$ cat config.mk
export PLATFORM = asap7
export DESIGN_NAME = led_fader
export DESIGN_NICKNAME = d
export VERILOG_FILES = /design/src/rtl/led_fader_pkg.sv /design/src/rtl/led_fader_chan.sv /design/src/rtl/led_fader.sv
export SDC_FILE = /design/constraint.sdc
export NUM_CORES = 1
export LEC_CHECK = 0
export BUFFER_PORTS_ARGS = -buffer_cell BUFx2_ASAP7_75t_R
export CORE_ASPECT_RATIO = 0.5
export CORE_MARGIN = 1
export CORE_UTILIZATION = 40
export CORNER = BC
export DETAILED_ROUTE_END_ITERATION = 16
export GPL_TIMING_DRIVEN = 0
export PLACE_DENSITY = 0.57
export SLEW_MARGIN = 30
export SYNTH_ARGS = -nofsm -noshare
export SYNTH_HDL_FRONTEND = slang
export SYNTH_HIERARCHICAL = 1
export SYNTH_MINIMUM_KEEP_SIZE = 0
export SYNTH_SLANG_ARGS = --single-unit
$ cat constraint.sdc
# times in ps, capacitances in fF
create_clock -name clk -period 250 [get_ports clk]
set_input_delay 12.5 -clock clk [delete_from_list [all_inputs] [get_ports clk]]
set_output_delay 12.5 -clock clk [all_outputs]
set_load 5 [all_outputs]
$ cat src/rtl/led_fader_pkg.sv
// led_fader_pkg: shared brightness width, full-on/off levels and saturating step helper
//   BRI_W    brightness width in bits
//   BRI_ON   full-on brightness level
//   BRI_OFF  full-off brightness level
//   sat_step move a brightness toward on/off by a step, clamping at the ends
package led_fader_pkg;
   localparam int BRI_W = 8;
   localparam logic [BRI_W-1:0] BRI_ON = {BRI_W{1'b1}};
   localparam logic [BRI_W-1:0] BRI_OFF = '0;
   function automatic logic [BRI_W-1:0] sat_step(input logic [BRI_W-1:0] b, input logic up,
                                                 input logic [BRI_W-1:0] s);
      logic [BRI_W:0] sum;
      sum = {1'b0, b} + {1'b0, s};
      return up ? (sum[BRI_W] ? BRI_ON : sum[BRI_W-1:0]) : (b < s ? BRI_OFF : b - s);
   endfunction
endpackage

$ cat src/rtl/led_fader_chan.sv
// led_fader_chan: one LED channel -- brightness register, saturating fade step, PWM comparator
//   clk, reset   clock and async active-low reset
//   bypass       snap brightness straight to gpio_bit
//   frame_end    fade step strobe
//   gpio_bit     level being captured as the new target this cycle
//   tgt_bit      currently latched target level
//   cnt          shared PWM counter
//   led_d        next-state PWM output
//   settled      brightness has reached the latched target level
module led_fader_chan
   import led_fader_pkg::*;
#(
   parameter int STEP = 1
) (
   input  logic             clk,
   input  logic             reset,
   input  logic             bypass,
   input  logic             frame_end,
   input  logic             gpio_bit,
   input  logic             tgt_bit,
   input  logic [BRI_W-1:0] cnt,
   output logic             led_d,
   output logic             settled
);
   localparam logic [BRI_W-1:0] STEP_L = BRI_W'(STEP);
   logic [BRI_W-1:0] bri_q, bri_d;
   always_comb begin
      bri_d = bypass ? (gpio_bit ? BRI_ON : BRI_OFF)
            : frame_end ? sat_step(bri_q, gpio_bit, STEP_L) : bri_q;
      // full-on is forced high so 255 gives a constant 1 rather than 255/256 duty
      led_d = (bri_q == BRI_ON) || (cnt < bri_q);
      settled = tgt_bit ? (bri_q == BRI_ON) : (bri_q == BRI_OFF);
   end
   always_ff @(posedge clk or negedge reset)
      if (!reset) bri_q <= BRI_OFF;
      else bri_q <= bri_d;
endmodule

$ cat src/rtl/led_fader.sv
// led_fader: 8-channel LED PWM fader with frame-synchronous targets and a direct bypass
//   clk, reset    clock and async active-low reset
//   gpio_in       LED target byte
//   bypass        drive LEDs directly from gpio_in
//   led_out       registered PWM LED drive
//   frame_strobe  one-cycle pulse after each PWM frame end
//   busy          some channel has not reached its latched target
module led_fader
   import led_fader_pkg::*;
#(
   parameter int PRESCALE = 4,
   parameter int STEP = 1
) (
   input  logic       clk,
   input  logic       reset,
   input  logic [7:0] gpio_in,
   input  logic       bypass,
   output logic [7:0] led_out,
   output logic       frame_strobe,
   output logic       busy
);
   localparam int PW = PRESCALE > 1 ? $clog2(PRESCALE) : 1;
   logic [PW-1:0] pre_q, pre_d;
   logic [BRI_W-1:0] cnt_q, cnt_d;
   logic [7:0] tgt_q, tgt_d, led_q, led_d, led_pwm, settled;
   logic strobe_q, strobe_d, busy_q, busy_d, tick, frame_end;
   always_comb begin
      tick = pre_q == PW'(PRESCALE - 1);
      frame_end = tick && cnt_q == BRI_ON;
      pre_d = tick ? '0 : pre_q + PW'(1);
      cnt_d = tick ? cnt_q + BRI_W'(1) : cnt_q;
      strobe_d = frame_end;
      // bypass overrides frame capture, so a coinciding frame end changes nothing extra
      tgt_d = (bypass || frame_end) ? gpio_in : tgt_q;
      led_d = bypass ? gpio_in : led_pwm;
      busy_d = ~&settled;
   end
   for (genvar i = 0; i < 8; i++) begin : g_chan
      led_fader_chan #(.STEP(STEP)) u_chan (
         .clk      (clk),
         .reset    (reset),
         .bypass   (bypass),
         .frame_end(frame_end),
         .gpio_bit (gpio_in[i]),
         .tgt_bit  (tgt_q[i]),
         .cnt      (cnt_q),
         .led_d    (led_pwm[i]),
         .settled  (settled[i])
      );
   end
   always_ff @(posedge clk or negedge reset)
      if (!reset) begin
         pre_q <= '0;
         cnt_q <= '0;
         tgt_q <= '0;
         led_q <= '0;
         strobe_q <= 1'b0;
         busy_q <= 1'b0;
      end else begin
         pre_q <= pre_d;
         cnt_q <= cnt_d;
         tgt_q <= tgt_d;
         led_q <= led_d;
         strobe_q <= strobe_d;
         busy_q <= busy_d;
      end
   assign led_out = led_q;
   assign frame_strobe = strobe_q;
   assign busy = busy_q;
endmodule

==> summary.md, run 1 <==
| Metric | Value |
|---|---|
| Synth Area per Inst | around 0.13 um2 |
| Main area contributors after synthesis | DFFASRHQNx1 26%, AO21x1 5.1%, OA211x2 4.9%, OAI21x1 4.5%, BUFx6f 3.6% |
| Vias in the first global route | about 9.4k |
| Die Height | roughly 15 um |
| Pre-antenna DRT Iters | 4 |
| Synth async-reset ratio | 1.00 |
| Arr. time, crit path | between 200 and 300 ps |
| Net Sw Power | around 0.00065 W |
| Final #Nets | 1183 |
| Count of cell types in the netlist | 40 |
| Sw Ratio | 0.395 |
| Via count | 10.6k |
| Area growth from synthesis to layout | 9.96% |
| Synth area leader | DFFASRHQNx1 |
| Reg power frac | 0.340 |
| Clk root buf | BUFx8 |
| TritonCTS clock tree | done |
| Global-route wire length before repair | just under 5000 um |
| Proportion of layout cells with a drive suffix above 1 | 0.345 |
| Seq/Total Area, Yosys | 0.261 |
| Tot Pwr | about 0.0016 W |
| Fmax | about 4000 MHz |
| CTS clk-pin slew, worst paths | between 10 and 15 ps |
| Worst setup path class | reg2reg |
| Final Hold Vio Count | 0 |
| Largest net degree at the start of global routing | 41 |
| TritonCTS Sinks | 92 |
| Critical path's top delay family | simple AND/OR/NAND/NOR gates |
| CTS Buf Count | 9 |
| Startpoint Class | flip-flop |
| Core box area | approximately 330 um2 |
| Max_cap viols | 0 |
| Cell row count | 47 |
| Initial core utilization | 0.408 |
| Final HPWL from detailed placement | between 2000 and 2500 um |
| Filler cell count | about 1.7k |
| Total Routing Usage GR | 0.0894 |
| Final worst hold slack | about 3 ps |
| CP bufs+invs | 1 |
| Largest family of logic cells by synthesized area | compound AO/OA/AOI/OAI gates |
| Wire length on M4 | 223 um |
| H-Tree Depth | 3 |
| Placer's final routability congestion estimate | around 0.57 |
| Setup Viol. Count Final | 0 |
| Clock power frac | 0.267 |
| Non-Filler Instances | approximately 1.3k |
| Period minus WS final | about 250 ps |
| Post-Syn Area | around 130 um2 |
| # DRC | 0 |
| Comb pwr share | 0.393 |
| Status | completed |
| Worst Skew | between 2 and 3 ps |
| Wire length on M3 | about 1500 um |
| Leak | ~83 nW |
| Hold_sp | gpio_in[1] |
| Simple-Gate Fraction of Synth Area | 0.278 |
| Synth warn | 40 |
| DP Cell Count | 1257 |
| Final WL | 3100 um |
| Overflow after GRT | 0 |
| Fin crit share | 1.00 |
| Crit-path slowest cell | DFFASRHQNx1 |
| CP startpoint | cnt_q[3]$_DFFE_PN0P_ |
| Pint | ~0.00099 W |
| Post-synthesis compound-gate area fraction | 0.308 |
| Worst R2R Start | cnt_q[3]$_DFFE_PN0P_ |
| CTS Buffer Depth | 2 |
| Syn Inst Count | approximately 1.0k |
| Die span in x | roughly 28 um |
| Worst IR Drop VDD | ~3.1 mV |
| Number of routed nets with antenna violations | 0 |
| Max Slew Vio Count | 0 |
| RSZ-0062 raised after global routing | true |
| Slowest Stage Delay on Critical Path | 52 ps |
| # diodes | 0 |
| Post-synthesis xor/xnor area fraction | 0.0458 |
| Worst skew pair latency | 44 ps |
| Initial drt markers | 367 |
| Power Dens Cells | about 11000 nW/um2 |
| Die area | 415 um2 |
| Crit path cell chain | OR4x2, NOR3x2, BUFx2, AND5x1, AO21x1, AND3x1, AO221x1 |
| CP endpoint kind | flip-flop |
| Share of the synthesized area in the top cell type | 0.261 |
| Top Ports | 21 |
| Crit path required time | ~280 ps |
| Top sig layer | M5 |
| Vias per cell | ~8.2 |
| Hold WC Path Type | in2reg |
| DRT M2 WL | 1300 um |
| # port buffers | 19 |
| Headroom to the max-slew limit | 0.478 |
| DR WL/cell | roughly 2.4 um |
| CP Max Fanout | 9 |
| Synth Register Bits | 92 |
| Prevailing post-synth register cell | DFFASRHQNx1 |
| Worst slew pin tran | 167 ps |
| Adder-cell area share of the yosys netlist | 0 |
| Post-layout util | 0.448 |
-- final timing paths --
check	cells after the start	slack, ps	to
worst min-delay path	3	3	tgt_q[1]$_DFFE_PN0P_
worst min register to register	1	49	pre_q[0]$_DFF_PN0_
min in group asynchronous	4	4	g_chan[7].u_chan/bri_q[6]$_DFFE_PN0P_
worst max register to register	7	0.07	g_chan[5].u_chan/bri_q[3]$_DFFE_PN0P_
worst max-delay path	7	0.07	g_chan[5].u_chan/bri_q[3]$_DFFE_PN0P_
max in group asynchronous	4	192	cnt_q[6]$_DFFE_PN0P_
-- sequential cells by signal, indices dropped and copies added, names as in the netlist --
name / cells
frame_strobe: 1
g_chan.u_chan/bri_q: 64
pre_q: 2
led_out: 8
tgt_q: 8
busy: 1
cnt_q: 8
-- cells in the mapped netlist, types with 17 or more instances --
library cell and count:
AND5x1 25, OR3x1 49, NAND2x1 49, BUFx6f 33, OR2x2 35, AND2x2 50, OAI21x1 51, OA211x2 56
OR4x1 26, AO21x1 78, INVx1 100, NOR2x1 32, XNOR2x2 20, OA31x2 17, AND4x1 17, BUFx2 64
AND3x1 32, AOI21x1 32, XOR2x2 17, DFFASRHQNx1 92
-- through the flow --
stage               worst slack (ps)  setup TNS (ps)  area [um2]
detailed placement             0.816               0         143
global placement                1.98               0         142
floorplan                       22.9               0         137
finish                        0.0733               0         147
CTS                            0.360               0         146
global route                   -2.18           -3.02         147
-- logic make-up after synthesis --
logic type | after synthesis
XOR/XNOR | 38
other | 9
AND/OR/NAND/NOR | 366
AO/OA/AOI/OAI | 332
flip-flops | 92
buffers and inverters | 198
-- power by group through the flow --
stage                     clock, W  combinational [W]  sequential, W
after global placement           0           0.000622       0.000565
final                     0.000436           0.000643       0.000555
after floorplan                  0           0.000555       0.000554
after global routing      0.000459           0.000669       0.000558
after detailed placement         0           0.000631       0.000564
after CTS                 0.000441           0.000641       0.000554
-- layout by cell type (no fill, tap or decap), types with 16 or more instances in the layout --
cell type and n:
OA31x2 17, OR2x2 35, OR4x1 25, BUFx6f 33
OR5x1 16, OA211x2 56, AND4x1 17, TIEHIx1 92
AND5x1 25, OAI21x1 51, NOR2x1 32, AO22x1 16
INVx1 100, AO21x1 78, NAND2x1 49, AO221x1 16
AOI21x1 32, AND3x1 32, DFFASRHQNx1 92, XNOR2x2 20
AND2x2 50, BUFx2 101, OAI22x1 16, OR3x1 49
XOR2x2 17
-- routing by layer --
layer  GRT usage  vias to the layer above
M1             -                     3939
M2         0.225                     6087
M3         0.176                      545
M4        0.0226                       39
M5        0.0112                        0
M6             0                        0
M7             0                        -
-- worst register-to-register path, delay by kind of cell (launching register included) --
kind	cells	stage delay, ps
AND/OR/NAND/NOR	4	123
buffers and inverters	1	31
flip-flops	1	52
AO/OA/AOI/OAI	2	30
-- area by class of cell --
type,count,area [um2],share of cell area
Clock inverter,5,0.423,0.00288
Clock buffer,11,1.88,0.0128
Buffer,98,9.56,0.0651
Inverter,100,4.37,0.0298
Multi-Input combinational cell,737,84.6,0.576
Timing Repair Buffer,42,3.62,0.0246
Tap cell,118,3.44,0.0234
Tie cell,92,4.02,0.0274
Sequential cell,92,34.9,0.238
-- what timing repair did --
item                                   CTS  global route
endpoints found under the hold margin   76             1
setup buffers                            1             2
hold buffers                            17             1
setup endpoints to repair                6             8
resized for setup                        1             1
pin swaps                                0             1
gates cloned                             0             1
No activity file was read; power rests on OpenSTA's default activity.
==> run 2: changes to the inputs <==
--- a/config.mk
+++ b/config.mk
@@ -5,7 +5,7 @@
 export SDC_FILE = /design/constraint.sdc
 export NUM_CORES = 1
 export LEC_CHECK = 0
-export BUFFER_PORTS_ARGS = -buffer_cell BUFx2_ASAP7_75t_R
+export BUFFER_PORTS_ARGS = -buffer_cell BUFx3_ASAP7_75t_R
 export CORE_ASPECT_RATIO = 0.5
 export CORE_MARGIN = 1
 export CORE_UTILIZATION = 40
==> run 2 against run 1 <==
Net effect: worst setup slack better by 4.1 ps; sequential power about the same; sequential cell count unchanged; largest cell class unchanged; total power up 0.71%.
==> summary.md, run 2 (synthesis results as in run 1) <==
| Metric | Value |
|---|---|
| Status | completed (unchanged) |
| Proportion of layout cells with a drive suffix above 1 | 0.348 (was 0.345) |
| TritonCTS Sinks | 92 (unchanged) |
| CTS Buffer Depth | 2 (unchanged) |
| Cell row count | 47 (unchanged) |
| Fmax | 4070 MHz (was 4000 MHz) |
| Arr. time, crit path | 276 ps (was 280 ps) |
| CTS Buf Count | 9 (unchanged) |
| CP bufs+invs | 1 (unchanged) |
| Vias per cell | 8.13 (was 8.19) |
| Crit-path slowest cell | DFFASRHQNx1 (unchanged) |
| Number of routed nets with antenna violations | 0 (unchanged) |
| Pre-CTS WS | -0.235 ps (was 0.816 ps) |
| # port buffers | 19 (unchanged) |
| Hold WC Path Type | in2reg (unchanged) |
| DR WL/cell | 2.37 um (was 2.39 um) |
| Period minus WS final | 246 ps (was 250 ps) |
| Pre-antenna DRT Iters | 4 (unchanged) |
| PnR worst setup slack | 4.21 ps (was 0.0733 ps) |
| Power Dens Cells | 11100 nW/um2 (about the same) |
| Vias in the first global route | 9419 (was 9424) |
| Final HPWL from detailed placement | 2130 um (was 2100 um) |
| Max Slew Vio Count | 0 (unchanged) |
| Setup TNS | 0 ps (unchanged) |
| Headroom to the max-slew limit | 0.468 (was 0.478) |
| Die span in x | 27.8 um (unchanged) |
| Final #Nets | 1189 (was 1183) |
| Reg area | 34.9 um2 (unchanged) |
| Critical path's top delay family | simple AND/OR/NAND/NOR gates (unchanged) |
| # DRC | 0 (unchanged) |
| Startpoint Class | flip-flop (unchanged) |
| Largest net degree at the start of global routing | 27 (was 41) |
| TritonCTS clock tree | done (unchanged) |
| Multi-input logic area | 84.6 um2 (unchanged) |
| CTS clk-pin slew, worst paths | 15 ps (about the same) |
| Largest Register | g_chan.u_chan/bri_q (unchanged) |
| Fin crit share | 0.983 (was 1.00) |
| Largest register FFs | 64 (unchanged) |
| Clk root buf | BUFx8 (unchanged) |
| Area growth from synthesis to layout | 10.8% (was 9.96%) |
| Final Hold Vio Count | 0 (unchanged) |
| Worst skew pair latency | 44 ps (about the same) |
| Global-route wire length before repair | 4810 um (was 4840 um) |
| Initial core utilization | 0.408 (unchanged) |
| Die Height | 14.9 um (unchanged) |
| Crit path required time | 280 ps (about the same) |
| Die area | 415 um2 (unchanged) |
| Initial drt markers | 336 (was 367) |
| Most frequent cells in the layout | 100 x INVx1, 92 x DFFASRHQNx1, 92 x TIEHIx1, 83 x BUFx2, 78 x AO21x1 (was 101 x BUFx2, 100 x INVx1, 92 x DFFASRHQNx1, 92 x TIEHIx1, 78 x AO21x1) |
| Tot Pwr | 0.00164 W (was 0.00163 W) |
| Total Routing Usage GR | 0.0892 (was 0.0894) |
| Final WL | 3080 um (was 3100 um) |
| CP endpoint kind | flip-flop (unchanged) |
| Placer's final routability congestion estimate | 0.572 (was 0.573) |
| Via count | 10.6k (about the same) |
| # diodes | 0 (unchanged) |
| Worst slew pin tran | 170 ps (was 167 ps) |
| Max_cap viols | 0 (unchanged) |
| Crit path cell chain | OR4x2, NOR3x2, BUFx2, AND5x1, AO21x1, AND3x1, AO221x1 (unchanged) |
| Worst setup path class | reg2reg (unchanged) |
| Worst IR Drop VDD | 3.81 mV (was 3.15 mV) |
| H-Tree Depth | 3 (unchanged) |
| Most common cell after layout, fill and taps aside | INVx1 (was BUFx2) |
| Setup Viol. Count Final | 0 (unchanged) |
| Overflow after GRT | 0 (unchanged) |
| Top Ports | 21 (unchanged) |
| Core box area | 328 um2 (unchanged) |
| Worst Skew | 3.03 ps (was 2.77 ps) |
| Leak | 84.6 nW (was 83.2 nW) |
| CP Max Fanout | 9 (unchanged) |
| Slowest Stage Delay on Critical Path | 52 ps (about the same) |
| Filler cell count | 1704 (was 1689) |
[run 2: cell count changes in the layout (fill, tap and decap cells not counted), sizes merged]
cell / previous run / this run
BUF: 151 / 158
INV: 105 / 103
[run 2: tightest hold or removal path: cells and delay by family]
kind / cells / cell delay, ps
AOI/OAI and AO/OA: 1 / 12
buffers and inverters: 1 / 17
and+or+nand+nor: 1 / 18
[run 2: path summary, 6_finish.rpt]
path / from / to / slack [ps] / cells after the start
max: cnt_q[3]$_DFFE_PN0P_ / g_chan[4].u_chan/bri_q[3]$_DFFE_PN0P_ / 4 / 7
max reg2reg: cnt_q[3]$_DFFE_PN0P_ / g_chan[4].u_chan/bri_q[3]$_DFFE_PN0P_ / 4 / 7
min in group asynchronous: reset / g_chan[2].u_chan/bri_q[1]$_DFFE_PN0P_ / 12 / 5
max in group asynchronous: reset / g_chan[5].u_chan/bri_q[6]$_DFFE_PN0P_ / 189 / 6
min: bypass / led_out[3]$_DFF_PN0_ / 3 / 3
min reg2reg: pre_q[0]$_DFF_PN0_ / pre_q[0]$_DFF_PN0_ / 49 / 1
[run 2: report_power, final]
group | leakage [nW] | total (W) | switching (W) | internal (W)
registers | 10.6 | 0.000555 | 0.0000659 | 0.000489
logic | 71.9 | 0.000648 | 0.000350 | 0.000298
clock network | 2.03 | 0.000442 | 0.000214 | 0.000228
total | 84.6 | 0.00164 | 0.000630 | 0.00101
[run 2: through the flow]
stage	hold slack (ps)	util	cell area, um2	cells
floorplan	-4.40	-	137	1118
global placement	32.9	0.434	142	1255
detailed placement	17.5	0.437	143	1258
CTS	0.666	0.449	147	1295
global route	1.08	0.451	148	1300
finish	3.37	0.451	148	1300
[run 2: metal layers]
layer | share of wire | global-route usage | wire length, um
M2 | 0.42 | 0.218 | 1300
M3 | 0.50 | 0.181 | 1530
M4 | 0.071 | 0.0219 | 217
M5 | 0.0094 | 0.0114 | 29
M6 | 0 | 0 | 0
M7 | 0 | 0 | 0
[run 2: final cells by class]
class	count	share of cell area
tie cells	92	0.0272
plain buffers	98	0.0650
multi-input cells	737	0.572
flip-flops and latches	92	0.236
inverters	100	0.0296
well taps	118	0.0233
clock inverters	3	0.00158
clock buffers	12	0.0143
repair buffers	48	0.0311
[run 2: repair_timing]
action,4_1_cts,5_1_grt
gates cloned,0,1
hold buffers,21,0
setup buffers,1,4
endpoints found under the setup margin,7,8
pin swaps,0,1
endpoints found under the hold margin,76,0
gates resized for setup,1,4
